===== config.mk =====
export PLATFORM = ihp-sg13g2
export DESIGN_NAME = mem_access_unit
export DESIGN_NICKNAME = d
export VERILOG_FILES = /design/src/rtl/mips_core_pkg.sv /design/src/rtl/mem_access_unit.sv
export SDC_FILE = /design/constraint.sdc
export NUM_CORES = 1
export LEC_CHECK = 0
export ABC_CLOCK_PERIOD_IN_PS = 1200
export BUFFER_PORTS_ARGS = -buffer_cell sg13g2_buf_2
export CAP_MARGIN = 20
export CORE_MARGIN = 18
export CORE_UTILIZATION = 35
export CTS_BUF_LIST = sg13g2_buf_16
export DETAILED_ROUTE_END_ITERATION = 8
export PLACE_DENSITY = 0.7
export SKIP_CTS_REPAIR_TIMING = 1
export SYNTH_ARGS = -nofsm -noshare
export SYNTH_HDL_FRONTEND = slang
export SYNTH_SLANG_ARGS = --single-unit

===== constraint.sdc =====
create_clock -name clk -period 1.2 [get_ports clk]
set_input_delay 0.24 -clock clk [delete_from_list [all_inputs] [get_ports clk]]
set_output_delay 0.24 -clock clk [all_outputs]
set_load 0.02 [all_outputs]

===== src/rtl/mips_core_pkg.sv =====
// ---------------------------------------------------------------------------
// mips_core_pkg
// Shared types for the memory access stage.
//   MemAccessType    : READ/WRITE encoding carried by reservation-station requests
//   mem_acc_state_t  : memory access unit FSM states
//   mem_acc_req_t    : latched request (action, address, data, ROB tag); the
//                      data field also holds the returned load data
// ---------------------------------------------------------------------------
package mips_core_pkg;

    localparam int MEM_ADDR_W = 32;
    localparam int MEM_DATA_W = 32;
    localparam int ROB_TAG_W  = 4;

    typedef enum logic {
        READ  = 1'b0,
        WRITE = 1'b1
    } MemAccessType;

    typedef enum logic [1:0] {
        IDLE     = 2'd0,
        REQ      = 2'd1,
        WAIT_RSP = 2'd2,
        BCAST    = 2'd3
    } mem_acc_state_t;

    typedef struct packed {
        MemAccessType            action;
        logic [MEM_ADDR_W-1:0]   addr;
        logic [MEM_DATA_W-1:0]   data;
        logic [ROB_TAG_W-1:0]    tag;
    } mem_acc_req_t;

endpackage


===== src/rtl/mem_access_unit.sv =====
// ---------------------------------------------------------------------------
// mem_access_unit
// Memory stage behind the memory reservation station. Takes one load or
// committed store at a time, runs the valid/ready handshake with the d-cache,
// and broadcasts load results on the CDB tagged with the ROB tag.
//
// Ports
//   clk, rst_n          : clock, synchronous active-low reset
//   in_valid/in_action/in_addr/in_data/in_tag : request from reservation station
//   flush               : branch mispredict flush (affects loads only)
//   m_stall             : high whenever a request is in flight; upstream holds
//   cache_req_*         : d-cache request channel (valid/ready)
//   cache_rsp_valid/data: d-cache read response (single-cycle pulse)
//   cdb_valid/tag/data  : load result broadcast, held until cdb_grant
//   st_done             : pulse in the cycle a store is accepted by the cache
//
// The latched-request struct comes from the package, so the width parameters
// are expected to stay at their package defaults.
// ---------------------------------------------------------------------------
module mem_access_unit
    import mips_core_pkg::*;
#(
    parameter int ADDR_WIDTH = MEM_ADDR_W,
    parameter int DATA_WIDTH = MEM_DATA_W,
    parameter int TAG_BITS   = ROB_TAG_W
) (
    input  logic                  clk,
    input  logic                  rst_n,
    input  logic                  in_valid,
    input  logic                  in_action,
    input  logic [ADDR_WIDTH-1:0] in_addr,
    input  logic [DATA_WIDTH-1:0] in_data,
    input  logic [TAG_BITS-1:0]   in_tag,
    input  logic                  flush,
    output logic                  m_stall,
    output logic                  cache_req_valid,
    input  logic                  cache_req_ready,
    output logic                  cache_req_we,
    output logic [ADDR_WIDTH-1:0] cache_req_addr,
    output logic [DATA_WIDTH-1:0] cache_req_wdata,
    input  logic                  cache_rsp_valid,
    input  logic [DATA_WIDTH-1:0] cache_rsp_data,
    output logic                  cdb_valid,
    output logic [TAG_BITS-1:0]   cdb_tag,
    output logic [DATA_WIDTH-1:0] cdb_data,
    input  logic                  cdb_grant,
    output logic                  st_done
);

    localparam logic [ADDR_WIDTH-1:0] WORD_MASK = ~ADDR_WIDTH'(3);

    mem_acc_state_t state;
    mem_acc_req_t   req;
    logic           squash;
    logic           req_hs;
    MemAccessType   in_act;

    assign in_act = MemAccessType'(in_action);
    assign req_hs = (state == REQ) && cache_req_ready;

    always_ff @(posedge clk) begin
        if (!rst_n) begin
            state  <= IDLE;
            req    <= '0;
            squash <= 1'b0;
        end else begin
            case (state)
                IDLE: begin
                    squash <= 1'b0;
                    // A load seen together with flush belongs to the wrong path;
                    // stores are already committed and always go through.
                    if (in_valid && !((in_act == READ) && flush)) begin
                        req.action <= in_act;
                        req.addr   <= in_addr;
                        req.data   <= in_data;
                        req.tag    <= in_tag;
                        state      <= REQ;
                    end
                end
                REQ: begin
                    // The cache request cannot be withdrawn, so a flushed load
                    // is only marked and still runs to its response.
                    if ((req.action == READ) && flush)
                        squash <= 1'b1;
                    if (cache_req_ready)
                        state <= (req.action == WRITE) ? IDLE : WAIT_RSP;
                end
                WAIT_RSP: begin
                    if (flush)
                        squash <= 1'b1;
                    if (cache_rsp_valid) begin
                        req.data <= cache_rsp_data;
                        // Include this cycle's flush so a flush coincident
                        // with the response still kills the broadcast.
                        state    <= (squash || flush) ? IDLE : BCAST;
                    end
                end
                BCAST: begin
                    if (flush || cdb_grant)
                        state <= IDLE;
                end
                default: state <= IDLE;
            endcase
        end
    end

    assign m_stall         = (state != IDLE);
    assign cache_req_valid = (state == REQ);
    assign cache_req_we    = (state == REQ) && (req.action == WRITE);
    assign cache_req_addr  = req.addr & WORD_MASK;
    assign cache_req_wdata = req.data;
    assign st_done         = req_hs && (req.action == WRITE);
    // Flush withdraws the broadcast in the same cycle it is seen.
    assign cdb_valid       = (state == BCAST) && !flush;
    assign cdb_tag         = req.tag;
    assign cdb_data        = req.data;

endmodule


===== ihp-sg13g2_excerpts/config.mk =====
# From ihp-sg13g2/config.mk (excerpt)
# A value set with ?= is a default, which the design's own settings replace.
export DONT_USE_CELLS += \
sg13g2_lgcp_1 \
sg13g2_sighold \
sg13g2_slgcp_1 \
sg13g2_dfrbp_2
export IO_PLACER_V ?= Metal2
export IO_PLACER_H ?= Metal3
export CORE_MARGIN ?= 17.5
export PLACE_DENSITY ?= 0.65
export MIN_ROUTING_LAYER    ?= Metal2
export MAX_ROUTING_LAYER    ?= Metal5

===== ihp-sg13g2_excerpts/tech.lef =====
# From ihp-sg13g2/lef/sg13g2_tech.lef (excerpt)
LAYER Metal2
  TYPE ROUTING ;
  DIRECTION VERTICAL ;
  PITCH 0.48 ;
  WIDTH 0.20 ;
END Metal2
LAYER Metal3
  TYPE ROUTING ;
  DIRECTION HORIZONTAL ;
  PITCH 0.42 ;
  WIDTH 0.20 ;
END Metal3
LAYER Metal4
  TYPE ROUTING ;
  DIRECTION VERTICAL ;
  PITCH 0.48 ;
  WIDTH 0.20 ;
END Metal4
LAYER Metal5
  TYPE ROUTING ;
  DIRECTION HORIZONTAL ;
  PITCH 0.42 ;
  WIDTH 0.20 ;
END Metal5
# From ihp-sg13g2/lef/sg13g2_stdcell.lef (excerpt)
SITE CoreSite
  CLASS CORE ;
  SIZE 0.48 BY 3.78 ;
END CoreSite

===== ihp-sg13g2_excerpts/setRC.tcl =====
# From ihp-sg13g2/setRC.tcl (excerpt)
# Resistance in kohm and capacitance in pF, per um of wire. Final timing uses extracted values instead.
set_layer_rc -layer Metal2 -resistance 2.53519E-03 -capacitance 1.69121E-04
set_layer_rc -layer Metal3 -resistance 1.54329E-03 -capacitance 1.82832E-04
set_layer_rc -layer Metal4 -resistance 6.31424E-04 -capacitance 1.66454E-04
set_layer_rc -layer Metal5 -resistance 6.84051E-04 -capacitance 8.57431E-05
set_wire_rc -signal -resistance 2.07259E-03 -capacitance 1.73072E-04
set_wire_rc -clock -resistance 2.48603E-03 -capacitance 1.44812E-04

===== ihp-sg13g2_excerpts/cells.lib =====
/* Excerpt of the cell library that the flow read, with its values unchanged. Cells: for some kinds
   of gate, the type with the most total area after synthesis of run 1. Some cells of the worst
   setup path after layout of run 1 are included. Some of that path's arcs have their delay table,
   with only the index points near the path's slews and loads. Everything else is left out. */
/* ihp-sg13g2/lib/sg13g2_stdcell_typ_1p20V_25C.lib */
library (sg13g2_stdcell_typ_1p20V_25C) {
  delay_model : table_lookup;
  capacitive_load_unit (1,pf);
  leakage_power_unit : "1pW";
  time_unit : "1ns";
  voltage_unit : "1V";
  nom_temperature : 25;
  nom_voltage : 1.2;
  operating_conditions (sg13g2_stdcell_typ_1p20V_25C) {
    process : 1;
    temperature : 25;
    voltage : 1.2;
  }
  lu_table_template (TIMING_DELAY_7x7ds1) {
    variable_1 : input_net_transition;
    variable_2 : total_output_net_capacitance;
  }
  cell (sg13g2_a221oi_1) {
    area : 14.5152;
    cell_leakage_power : 157.856;
    pin (Y) {
      direction : "output";
      function : "!((A1*A2)+(B1*B2)+C1)";
      max_capacitance : 0.3;
    }
    pin (A1) {
      direction : "input";
      capacitance : 0.00296655;
    }
    pin (A2) {
      direction : "input";
      capacitance : 0.00300247;
    }
    pin (B1) {
      direction : "input";
      capacitance : 0.00292453;
    }
    pin (B2) {
      direction : "input";
      capacitance : 0.00302059;
    }
    pin (C1) {
      direction : "input";
      capacitance : 0.0028559;
    }
  }
  cell (sg13g2_and2_1) {
    area : 9.072;
    pin (X) {
      direction : "output";
      function : "(A*B)";
      max_capacitance : 0.3;
      timing () {
        related_pin : "B";
        timing_sense : positive_unate;
        timing_type : combinational;
        cell_rise (TIMING_DELAY_7x7ds1) {
          index_1 ("0.0186, 0.0966");
          index_2 ("0.001, 0.0234");
          values ( \
            "0.0708644, 0.139707", \
            "0.101782, 0.171414" \
          );
        }
      }
    }
    pin (A) {
      direction : "input";
      capacitance : 0.00254256;
    }
    pin (B) {
      direction : "input";
      capacitance : 0.00253612;
    }
  }
  cell (sg13g2_buf_1) {
    area : 7.2576;
    cell_leakage_power : 110.317;
    pin (X) {
      direction : "output";
      function : "A";
      max_capacitance : 0.3;
    }
    pin (A) {
      direction : "input";
      capacitance : 0.00226339;
    }
  }
  cell (sg13g2_buf_2) {
    area : 9.072;
    pin (X) {
      direction : "output";
      function : "A";
      max_capacitance : 0.6;
      timing () {
        related_pin : "A";
        timing_sense : positive_unate;
        timing_type : combinational;
        cell_rise (TIMING_DELAY_7x7ds1) {
          index_1 ("0.0186, 0.0966");
          index_2 ("0.001, 0.0468");
          values ( \
            "0.0560683, 0.126202", \
            "0.0935084, 0.164723" \
          );
        }
      }
    }
    pin (A) {
      direction : "input";
      capacitance : 0.00261926;
    }
  }
  cell (sg13g2_dfrbpq_1) {
    area : 48.9888;
    cell_leakage_power : 510.516;
    pin (Q) {
      direction : "output";
      function : "IQ";
      max_capacitance : 0.3;
    }
    pin (CLK) {
      direction : "input";
      capacitance : 0.00276968;
    }
    pin (D) {
      direction : "input";
      capacitance : 0.00141962;
    }
    pin (RESET_B) {
      direction : "input";
      capacitance : 0.00508666;
    }
    ff (IQ,IQN) {
      clear : "RESET_B'";
      clocked_on : "CLK";
      next_state : "D";
    }
  }
  cell (sg13g2_dfrbpq_2) {
    area : 50.8032;
    pin (Q) {
      direction : "output";
      function : "IQ";
      max_capacitance : 0.6;
      timing () {
        related_pin : "CLK";
        timing_sense : non_unate;
        timing_type : rising_edge;
        cell_rise (TIMING_DELAY_7x7ds1) {
          index_1 ("0.0186, 0.0966");
          index_2 ("0.001, 0.0468, 0.078");
          values ( \
            "0.167479, 0.239245, 0.282804", \
            "0.205028, 0.276785, 0.320311" \
          );
        }
      }
    }
    pin (CLK) {
      direction : "input";
      capacitance : 0.00277906;
    }
    pin (D) {
      direction : "input";
      capacitance : 0.00142328;
    }
    pin (RESET_B) {
      direction : "input";
      capacitance : 0.00513072;
    }
    ff (IQ,IQN) {
      clear : "RESET_B'";
      clocked_on : "CLK";
      next_state : "D";
    }
  }
  cell (sg13g2_inv_1) {
    area : 5.4432;
    pin (Y) {
      direction : "output";
      function : "!(A)";
      max_capacitance : 0.3;
      timing () {
        related_pin : "A";
        timing_sense : negative_unate;
        timing_type : combinational;
        cell_fall (TIMING_DELAY_7x7ds1) {
          index_1 ("0.0186, 0.0966");
          index_2 ("0.001, 0.0234");
          values ( \
            "0.0198838, 0.0721482", \
            "0.0396842, 0.11785" \
          );
        }
      }
    }
    pin (A) {
      direction : "input";
      capacitance : 0.00286745;
    }
  }
  cell (sg13g2_nand2_1) {
    area : 7.2576;
    cell_leakage_power : 81.2456;
    pin (Y) {
      direction : "output";
      function : "!(A*B)";
      max_capacitance : 0.3;
    }
    pin (A) {
      direction : "input";
      capacitance : 0.00288593;
    }
    pin (B) {
      direction : "input";
      capacitance : 0.00297812;
    }
  }
  cell (sg13g2_nor2_2) {
    area : 10.8864;
    pin (Y) {
      direction : "output";
      function : "!(A+B)";
      max_capacitance : 0.3;
      timing () {
        related_pin : "A";
        timing_sense : negative_unate;
        timing_type : combinational;
        cell_rise (TIMING_DELAY_7x7ds1) {
          index_1 ("0.0186, 0.0966, 0.174");
          index_2 ("0.001, 0.0234");
          values ( \
            "0.0393946, 0.106203", \
            "0.0627281, 0.136898", \
            "0.0745904, 0.16073" \
          );
        }
      }
    }
    pin (A) {
      direction : "input";
      capacitance : 0.00580332;
    }
    pin (B) {
      direction : "input";
      capacitance : 0.00560432;
    }
  }
}

; ---- Use of the excerpt's cells after synthesis of run 1
[synth_cell_usage]
columns = cell_type, count, total_area_um2
row1 = dfrbpq_1, 70, 3429.2
row2 = buf_1, 121, 878.2
row3 = nand2_1, 72, 522.5
row4 = a221oi_1, 32, 464.5
row5 = inv_1, 6, 32.7
row6 = and2_1, 2, 18.1
row7 = nor2_2, 1, 10.9
row8 = other types (14), 137, 1490.2
row9 = all cells, 441, 6846.3

; ---- Slew, load and delay along the final worst setup path of run 1
; With extracted wires. A load is pins plus wire; the timer also models wire resistance, so a delay can differ from the table's value at that load.
[layout_launch]
kind = register to output
launch_clock_arrival_ns = 0.2069
[layout_path_arcs]
columns = cell_type, arc, edge_in_out, input_wire_delay_ns, input_transition_ns, load_pF, cell_delay_ns, t_out_ns
row1 = dfrbpq_2, CLK -> Q, rise -> rise, 0.0000, 0.0244, 0.0382, 0.2280, 0.4349
row2 = inv_1, A -> Y, rise -> fall, 0.0009, 0.0877, 0.0145, 0.0828, 0.5186
row3 = nor2_2, A -> Y, fall -> rise, 0.0001, 0.0638, 0.0068, 0.0714, 0.5901
row4 = and2_1, B -> X, rise -> rise, 0.0001, 0.0486, 0.0076, 0.1032, 0.6934
row5 = and2_1, B -> X, rise -> rise, 0.0001, 0.0442, 0.0037, 0.0893, 0.7828
row6 = buf_2, A -> X, rise -> rise, 0.0000, 0.0290, 0.0227, 0.0942, 0.8769
[layout_path_end]
arrival_ns = 0.8772
t_required_ns = 0.9600
setup_slack_ns = 0.0828

==> flow_summary.yaml, run 1 <==
timing:
  max_freq_mhz: 895
  hold_viol_final: 0
  slew_headroom: 0.919
  slew_viol_final: 0
  tightest_slew_ns: 0.202
  period_needed_ns: 1.12
  timing.hold.ws_ns: 0.201
  setup_viol: 0
  fin_crit_sh: 0.931
  drv_fanout: 1
  fin_skew_ns: 0.00130
  fin_ws_ns: 0.0828
synthesis:
  synth-main-ff-cell: "dfrbpq_1"
  synthCells: 441
  synth-seq-cells: 70
  synth_largest_area_cell: "dfrbpq_1"
  yosysWarnings: 1
  yosysSeqAreaShare: 0.501
  synth_most_common_cell: "buf_1"
  synthTopCellsByCount: "121 x buf_1, 72 x nand2_1, 70 x dfrbpq_1"
  synthSimpleGateAreaFrac: 0.144
  synth.top_cell.area_share: 0.501
  syn_avg_cell_area_um2: 15.5
  yosys.area_share.xor_xnor: 0
  synth_comb_area_leader: "compound AO/OA/AOI/OAI gates"
  synth_compound_area_frac: 0.178
  syn-cell-area_um2: 6850
  muxShareOfSynthArea: 0
  synth_area_leaders: "dfrbpq_1 50%, buf_1 13%, nand2_1 7.6%, a221oi_1 6.8%, a22oi_1 5.2%"
  synthDistinctLibCells: 21
global_route:
  grt_first_pass_wirelength_um: 26300
  antenna_found_initial: 0
  overflow: 0
  grt_pass1_vias: 3726
  grt_use_total: 0.0753
  grt_max_degree: 17
setup_path:
  worst_r2r_endpoint: "cache_req_wdata[8]$_SDFFE_PN0P_"
  reg2reg_depth: 7
  arrival_ns: 0.88
  path_max_fanout: 7
  start_kind: "flip-flop"
  worstReg2RegStart: "state[1]$_SDFFE_PN0P_"
  worstPathRequired_ns: 0.96
  cp-end-kind: "primary output"
  reg2reg_slack_ns: 0.08
  critical_path_class: "flip-flop to primary output"
clock_network:
  h-tree-depth: 4
  cts_buffer_depth: 2
  clk_latency_ns: 0.21
  tritoncts: "done"
  cts_root_buffer: "buf_16"
  path_clk_slew_ns: 0.02
  cts_buffers: 17
  cts_num_sinks: 70
hold_path:
  worstHoldPathCells: 3
  hold-path-endpoint: "cdb_tag[0]$_SDFFE_PN0P_"
  hp-start: "in_tag[0]"
  hold_class: "primary input to flip-flop"
layout:
  drive_above_1_share: 0.387
  antenna_cells: 0
  final_nets: 783
  fill_cells: 1079
  synthToLayoutAreaGrowth_pct: 40.6
  fin_area_um2: 9630
  fin_util: 0.508
route:
  drtAntennaViolNets: 0
  routed_wl_um: 17900
  routedWlPerCell_um: 26.2
  drc_errors: 0
  vias_per_cell: 5.14
  firstDrtPassIters: 4
  dr_total_vias: 3512
  drt_iter0_drc: 238
pwr:
  ir_drop_mv: 14.0
  power_mw: 7.40
  power_density_nw_per_um2: 769
  p_leak_nw: 655
  power_frac_comb: 0.136
  pwr-share-seq: 0.472
  switchingPower_mw: 1.49
  intPower_mw: 5.91
  power_frac_clock: 0.392
  switching_share: 0.201
floorplanning:
  nWellTaps: 0
  io_pins: 213
  die_h_um: 176
  start_util: 0.361
  fp.coreArea_um2: 18900
  core.rowCount: 36
  die_w_um: 176
  dieArea_um2: 30900
outcome:
  outcome: "finished, violations left"
  violations: "max-fanout violations"
placed_design:
  place_ws_ns: -0.0488
  placed_area_um2: 8730
  gp_congestion: 0.573
  portBuffers: 208
  dpl.hpwl_um: 14900
job:
  cap_violations: 0
## power groups by stage
stage          registers (mW)  clock network [mW]  logic (mW)
2_1_floorplan            3.48                   0       0.640
3_3_place_gp             3.51                   0       0.971
3_5_place_dp             3.52                   0       0.990
4_1_cts                  3.49                2.94       0.993
5_1_grt                  3.51                3.03        1.09
6_report                 3.49                2.90        1.01
## metrics by stage
| stage | instances | setup TNS [ns] |
|---|---|---|
| after CTS | 678 | -0.0171 |
| after detailed placement | 651 | -0.552 |
| after global placement | 651 | -0.160 |
| final | 683 | 0 |
| after global routing | 683 | -0.00357 |
| after floorplan | 511 | 0 |
## critical path: stages, from the launching register on
cell and delay, ns:
dfrbpq_2 0.23, inv_1 0.08, nor2_2 0.07, and2_1 0.10, and2_1 0.09, buf_2 0.09
## flip-flops by register name (all words and copies together) (netlist names)
signal / cells
state: 2
cdb_tag: 4
req: 1
cache_req_addr: 30
cache_req_wdata: 32
squash: 1
## per-layer routing
metal / GRT usage / routed length (um) / vias to the layer above
Metal1: - / - / 1881
Metal2: 0.184 / 9480 / 1591
Metal3: 0.123 / 8220 / 40
Metal4: 0 / 170 / 0
Metal5: 0 / 0 / -
## layout by cell type (no fill, tap or decap)
master,n
dfrbpq_1,68
nor3_1,3
dfrbpq_2,2
nor2b_2,1
nand3_1,1
and2_1,2
nand2b_1,2
buf_8,8
buf_4,6
a22oi_1,33
tiehi,70
nand2_1,72
o21ai_1,5
inv_2,1
a221oi_1,32
nor2_1,2
nor2b_1,34
a21oi_1,39
nor3_2,2
inv_1,15
buf_16,17
tielo,2
buf_2,224
buf_1,39
nor2_2,3
## worst max-delay path by stage
stage | startpoint | endpoint | slack, ns | cells after the start
6_report | state[0]$_SDFFE_PN0P_ | st_done | 0.08 | 5
5_1_grt | state[1]$_SDFFE_PN0P_ | cache_req_wdata[8]$_SDFFE_PN0P_ | -0.003 | 7
3_5_place_dp | in_valid | cache_req_wdata[13]$_SDFFE_PN0P_ | -0.05 | 6
3_3_place_gp | in_valid | cache_req_wdata[13]$_SDFFE_PN0P_ | -0.02 | 6
2_1_floorplan | state[1]$_SDFFE_PN0P_ | cache_req_wdata[17]$_SDFFE_PN0P_ | 0.09 | 7
4_1_cts | state[0]$_SDFFE_PN0P_ | st_done | -0.02 | 5
## final cells by class
type | count | area, um2 | share of cell area
Tie cell | 72 | 523 | 0.0543
Timing Repair Buffer | 277 | 2590 | 0.269
Clock buffer | 17 | 771 | 0.0801
Inverter | 6 | 34.5 | 0.00358
Multi-Input combinational cell | 231 | 2220 | 0.231
Sequential cell | 70 | 3430 | 0.357
Clock inverter | 10 | 54.4 | 0.00566
## cell families (layout without fill, tap and decap cells)
kind of cell | Yosys count | count (layout)
buffers and inverters | 138 | 310
AND/OR/NAND/NOR | 122 | 122
AO/OA/AOI/OAI | 109 | 109
flip-flops | 70 | 70
other | 2 | 72
Note: power is estimated with default switching activity, not from simulation.
==> inputs of run 2 (changes only) <==
--- a/config.mk
+++ b/config.mk
@@ -9,10 +9,10 @@
 export BUFFER_PORTS_ARGS = -buffer_cell sg13g2_buf_2
 export CAP_MARGIN = 20
 export CORE_MARGIN = 18
-export CORE_UTILIZATION = 35
+export CORE_UTILIZATION = 48
 export CTS_BUF_LIST = sg13g2_buf_16
 export DETAILED_ROUTE_END_ITERATION = 8
-export PLACE_DENSITY = 0.7
+export PLACE_DENSITY = 0.9
 export SKIP_CTS_REPAIR_TIMING = 1
 export SYNTH_ARGS = -nofsm -noshare
 export SYNTH_HDL_FRONTEND = slang
==> flow_summary.yaml, run 2 (synthesis gave the netlist of run 1 again) <==
setup_path:
  path_max_fanout: 7
  worstPathRequired_ns: 1.24
  critical_path_class: "flip-flop to flip-flop"
  arrival_ns: 1.21
  crit_chain: "nor2_2, nand3_1, buf_4, buf_1, a221oi_1"
  slowest_delay_ns: 0.23
  crit_path_top_delay_cell: "dfrbpq_2"
  cp-end-kind: "flip-flop"
  start_kind: "flip-flop"
timing:
  period_needed_ns: 1.17
  slew_headroom: 0.926
  fin_skew_ns: 0.00334
  drv_fanout: 1
  slew_viol_final: 0
  hold_viol_final: 0
  fin_crit_sh: 0.975
  max_freq_mhz: 855
  rsz0062_at_grt: "no"
  tightest_slew_ns: 0.184
  setup_tns_ns: 0
  setup_viol: 0
floorplanning:
  fp.coreArea_um2: 13900
  dieArea_um2: 24200
  core.rowCount: 31
  die_w_um: 155
  nWellTaps: 0
  die_h_um: 155
  start_util: 0.491
  io_pins: 213
route:
  vias_per_cell: 5.49
  routedWlPerCell_um: 27.7
  routed_wl_um: 18700
  drt_iter0_drc: 272
  firstDrtPassIters: 4
  drtAntennaViolNets: 0
  dr_total_vias: 3694
  drc_errors: 0
pwr:
  ir_drop_mv: 18.4
  pwr-share-seq: 0.475
  power_frac_comb: 0.133
  power_density_nw_per_um2: 778
  switching_share: 0.202
  switchingPower_mw: 1.49
  p_leak_nw: 349
  power_frac_clock: 0.392
  intPower_mw: 5.87
global_route:
  antenna_found_initial: 0
  grt_first_pass_wirelength_um: 27400
  overflow: 0
  grt_pass1_vias: 3672
  grt_use_total: 0.103
  grt_max_degree: 17
clock_network:
  clk_latency_ns: 0.21
  cts_num_sinks: 70
  cts_buffer_depth: 2
  cts_buffers: 17
  tritoncts: "done"
  cts_root_buffer: "buf_16"
  path_clk_slew_ns: 0.02
  h-tree-depth: 4
outcome:
  outcome: "finished, violations left"
  violations: "max-fanout violations"
placed_design:
  gp_congestion: 0.606
  portBuffers: 208
  dpl.hpwl_um: 15200
layout:
  final_nets: 773
  fin_util: 0.678
  antenna_cells: 0
  drive_above_1_share: 0.380
  synthToLayoutAreaGrowth_pct: 38.1
  layout_commonest_cell: "buf_2"
  layout_common_cells: "221 x buf_2, 71 x nand2_1, 70 x tiehi, 68 x dfrbpq_1, 39 x a21oi_1"
  largest_reg_flops: 32
job:
  cap_violations: 0
hold_path:
  hold_class: "primary input to flip-flop"
run 2: worst max-delay path: cells and delay by family (launching register included):
| family | cells | cell delay (ns) |
|---|---|---|
| and+or+nand+nor | 2 | 0.28 |
| buffers and inverters | 2 | 0.28 |
| DFF | 1 | 0.23 |
| AOI/OAI and AO/OA | 1 | 0.21 |
run 2: stage by stage:
step | hold WS (ns) | setup WS [ns] | std cells | area (um2) | power (mW)
2_1_floorplan | 0.276 | 0.0944 | 511 | 7360 | 4.12
3_3_place_gp | 0.282 | -0.0342 | 646 | 8600 | 4.42
3_5_place_dp | 0.291 | -0.0502 | 646 | 8600 | 4.47
4_1_cts | 0.193 | -0.0395 | 673 | 9420 | 7.38
5_1_grt | 0.192 | 0.000233 | 673 | 9460 | 7.59
6_report | 0.202 | 0.0305 | 673 | 9460 | 7.36
run 2: cell type report:
cell class,count,area [um2]
Sequential cell,70,3430
Tie cell,72,523
Clock inverter,10,54.4
Multi-Input combinational cell,231,2220
Inverter,6,34.5
Timing Repair Buffer,267,2420
Fill cell,717,4490
Clock buffer,17,771
run 2: power groups by stage:
stage,Sequential [mW],Combinational [mW],Clock [mW]
2_1_floorplan,3.48,0.640,0
3_3_place_gp,3.50,0.920,0
3_5_place_dp,3.52,0.951,0
4_1_cts,3.50,0.965,2.92
5_1_grt,3.51,1.06,3.02
6_report,3.50,0.975,2.89
run 2: worst paths after layout:
path	from	to	slack, ns	depth (start not counted)
worst max-delay path	state[0]$_SDFFE_PN0P_	cache_req_wdata[18]$_SDFFE_PN0P_	0.03	5
worst min-delay path	in_addr[3]	cache_req_addr[3]$_SDFFE_PN0P_	0.20	3
worst max register to register	state[0]$_SDFFE_PN0P_	cache_req_wdata[18]$_SDFFE_PN0P_	0.03	5
worst min register to register	cache_req_addr[7]$_SDFFE_PN0P_	cache_req_addr[7]$_SDFFE_PN0P_	0.29	2
run 2: layer usage:
layer	routed length (um)	GRT usage	vias up
Metal5	18	0	-
Metal4	557	0.00114	3
Metal3	7770	0.146	90
Metal2	10300	0.279	1734
Metal1	-	-	1867
==> inputs of run 3 (changes only) <==
--- a/config.mk
+++ b/config.mk
@@ -8,7 +8,7 @@
 export ABC_CLOCK_PERIOD_IN_PS = 1200
 export BUFFER_PORTS_ARGS = -buffer_cell sg13g2_buf_2
 export CAP_MARGIN = 20
-export CORE_MARGIN = 18
+export CORE_MARGIN = 24
 export CORE_UTILIZATION = 48
 export CTS_BUF_LIST = sg13g2_buf_16
 export DETAILED_ROUTE_END_ITERATION = 8
==> flow_summary.yaml, run 3 (synthesis gave the netlist of run 1 again) <==
global_route:
  overflow: 0
  antenna_found_initial: 0
  grt_first_pass_wirelength_um: 28500
  grt_use_total: 0.0913
  grt_max_degree: 17
  grt_pass1_vias: 3663
timing:
  tightest_slew_ns: 0.188
  hold_viol_final: 0
  setup_viol: 0
  slew_headroom: 0.925
  slew_viol_final: 0
  drv_fanout: 1
  max_freq_mhz: 895
  fin_crit_sh: 0.931
  fin_skew_ns: 0.00732
  period_needed_ns: 1.12
  rsz0062_at_grt: "yes"
  fin_ws_ns: 0.0831
route:
  drc_errors: 0
  dr_total_vias: 3606
  firstDrtPassIters: 4
  drtAntennaViolNets: 0
  routedWlPerCell_um: 29.3
  vias_per_cell: 5.39
  drt_iter0_drc: 220
  routed_wl_um: 19600
placed_design:
  gp_congestion: 0.643
  portBuffers: 208
  dp_cells: 641
  place_ws_ns: -0.0256
  dpl.hpwl_um: 16500
pwr:
  power_frac_clock: 0.392
  power_density_nw_per_um2: 782
  switchingPower_mw: 1.49
  intPower_mw: 5.87
  switching_share: 0.202
  pwr-share-seq: 0.475
  p_leak_nw: 331
  power_frac_comb: 0.133
  ir_drop_mv: 14.5
clock_network:
  cts_buffers: 17
  cts_root_buffer: "buf_16"
  cts_num_sinks: 70
  path_clk_slew_ns: 0.03
  h-tree-depth: 4
  clk_latency_ns: 0.21
  cts_buffer_depth: 2
  tritoncts: "done"
layout:
  final_nets: 769
  antenna_cells: 0
  drive_above_1_share: 0.378
  synthToLayoutAreaGrowth_pct: 37.4
  largest_reg_flops: 32
  fill_cells: 632
  fin_util: 0.697
  final-instance-count-excl-fill: 669
  layout_common_cells: "223 x buf_2, 71 x nand2_1, 70 x tiehi, 69 x dfrbpq_1, 39 x a21oi_1"
  layout_commonest_cell: "buf_2"
floorplanning:
  nWellTaps: 0
  start_util: 0.507
  fp.coreArea_um2: 13500
  dieArea_um2: 28000
  io_pins: 213
  core.rowCount: 30
  die_h_um: 167
  die_w_um: 167
setup_path:
  critical_path_class: "flip-flop to flip-flop"
  arrival_ns: 1.16
  worstPathRequired_ns: 1.24
  path_max_fanout: 7
  start_kind: "flip-flop"
  crit_path_top_delay_cell: "dfrbpq_1"
  crit_chain: "nor2b_2, buf_4, buf_2, a22oi_1, a221oi_1"
  cp-end-kind: "flip-flop"
  slowest_delay_ns: 0.20
hold_path:
  hold_class: "primary input to flip-flop"
outcome:
  outcome: "finished, violations left"
  violations: "max-fanout violations"
job:
  cap_violations: 0
==> run 3: layer usage <==
metal   vias to the layer above  wire length [um]  global-route usage
Metal5                        -                 0                   0
Metal4                        0               829             0.00174
Metal3                      128              8500               0.137
Metal2                     1626             10300               0.238
Metal1                     1852                 -                   -
==> run 3: metrics by stage <==
step	total power [mW]	hold slack, ns	setup TNS, ns	instance area, um2
after detailed placement	4.47	0.288	-0.0315	8520
after global placement	4.42	0.285	0	8520
after global routing	7.59	0.180	-0.000414	9410
after floorplan	4.12	0.276	0	7360
after CTS	7.37	0.178	-0.157	9350
final	7.36	0.194	0	9410
==> run 3: final cells by class <==
| cell class | instances | area (um2) | share of cell area |
|---|---|---|---|
| repair buffers | 263 | 2370 | 0.252 |
| tie cells | 72 | 523 | 0.0556 |
| flip-flops and latches | 70 | 3430 | 0.365 |
| multi-input cells | 231 | 2220 | 0.236 |
| clock buffers | 17 | 771 | 0.0820 |
| clock inverters | 10 | 54.4 | 0.00579 |
| inverters | 6 | 34.5 | 0.00367 |
==> run 3: worst paths after layout <==
check | from | endpoint | slack [ns] | cells past startpoint
max reg2reg | state[1]$_SDFFE_PN0P_ | cache_req_wdata[1]$_SDFFE_PN0P_ | 0.08 | 5
max | state[1]$_SDFFE_PN0P_ | cache_req_wdata[1]$_SDFFE_PN0P_ | 0.08 | 5
min reg2reg | cache_req_addr[31]$_SDFFE_PN0P_ | cache_req_addr[31]$_SDFFE_PN0P_ | 0.29 | 2
min | rst_n | state[0]$_SDFFE_PN0P_ | 0.19 | 3
==> run 3: worst max-delay path: cells and delay by family, from the launching register on <==
kind / cells / cell delay, ns
buffers and inverters: 2 / 0.27
AO/OA/AOI/OAI: 2 / 0.30
AND/OR/NAND/NOR: 1 / 0.18
flip-flops: 1 / 0.20
==> run 3: power by group through the flow <==
stage / clock network [mW] / registers [mW] / logic, mW
global placement: 0 / 3.50 / 0.922
floorplan: 0 / 3.48 / 0.640
finish: 2.88 / 3.49 / 0.978
global route: 3.02 / 3.51 / 1.06
detailed placement: 0 / 3.51 / 0.956
CTS: 2.91 / 3.49 / 0.964
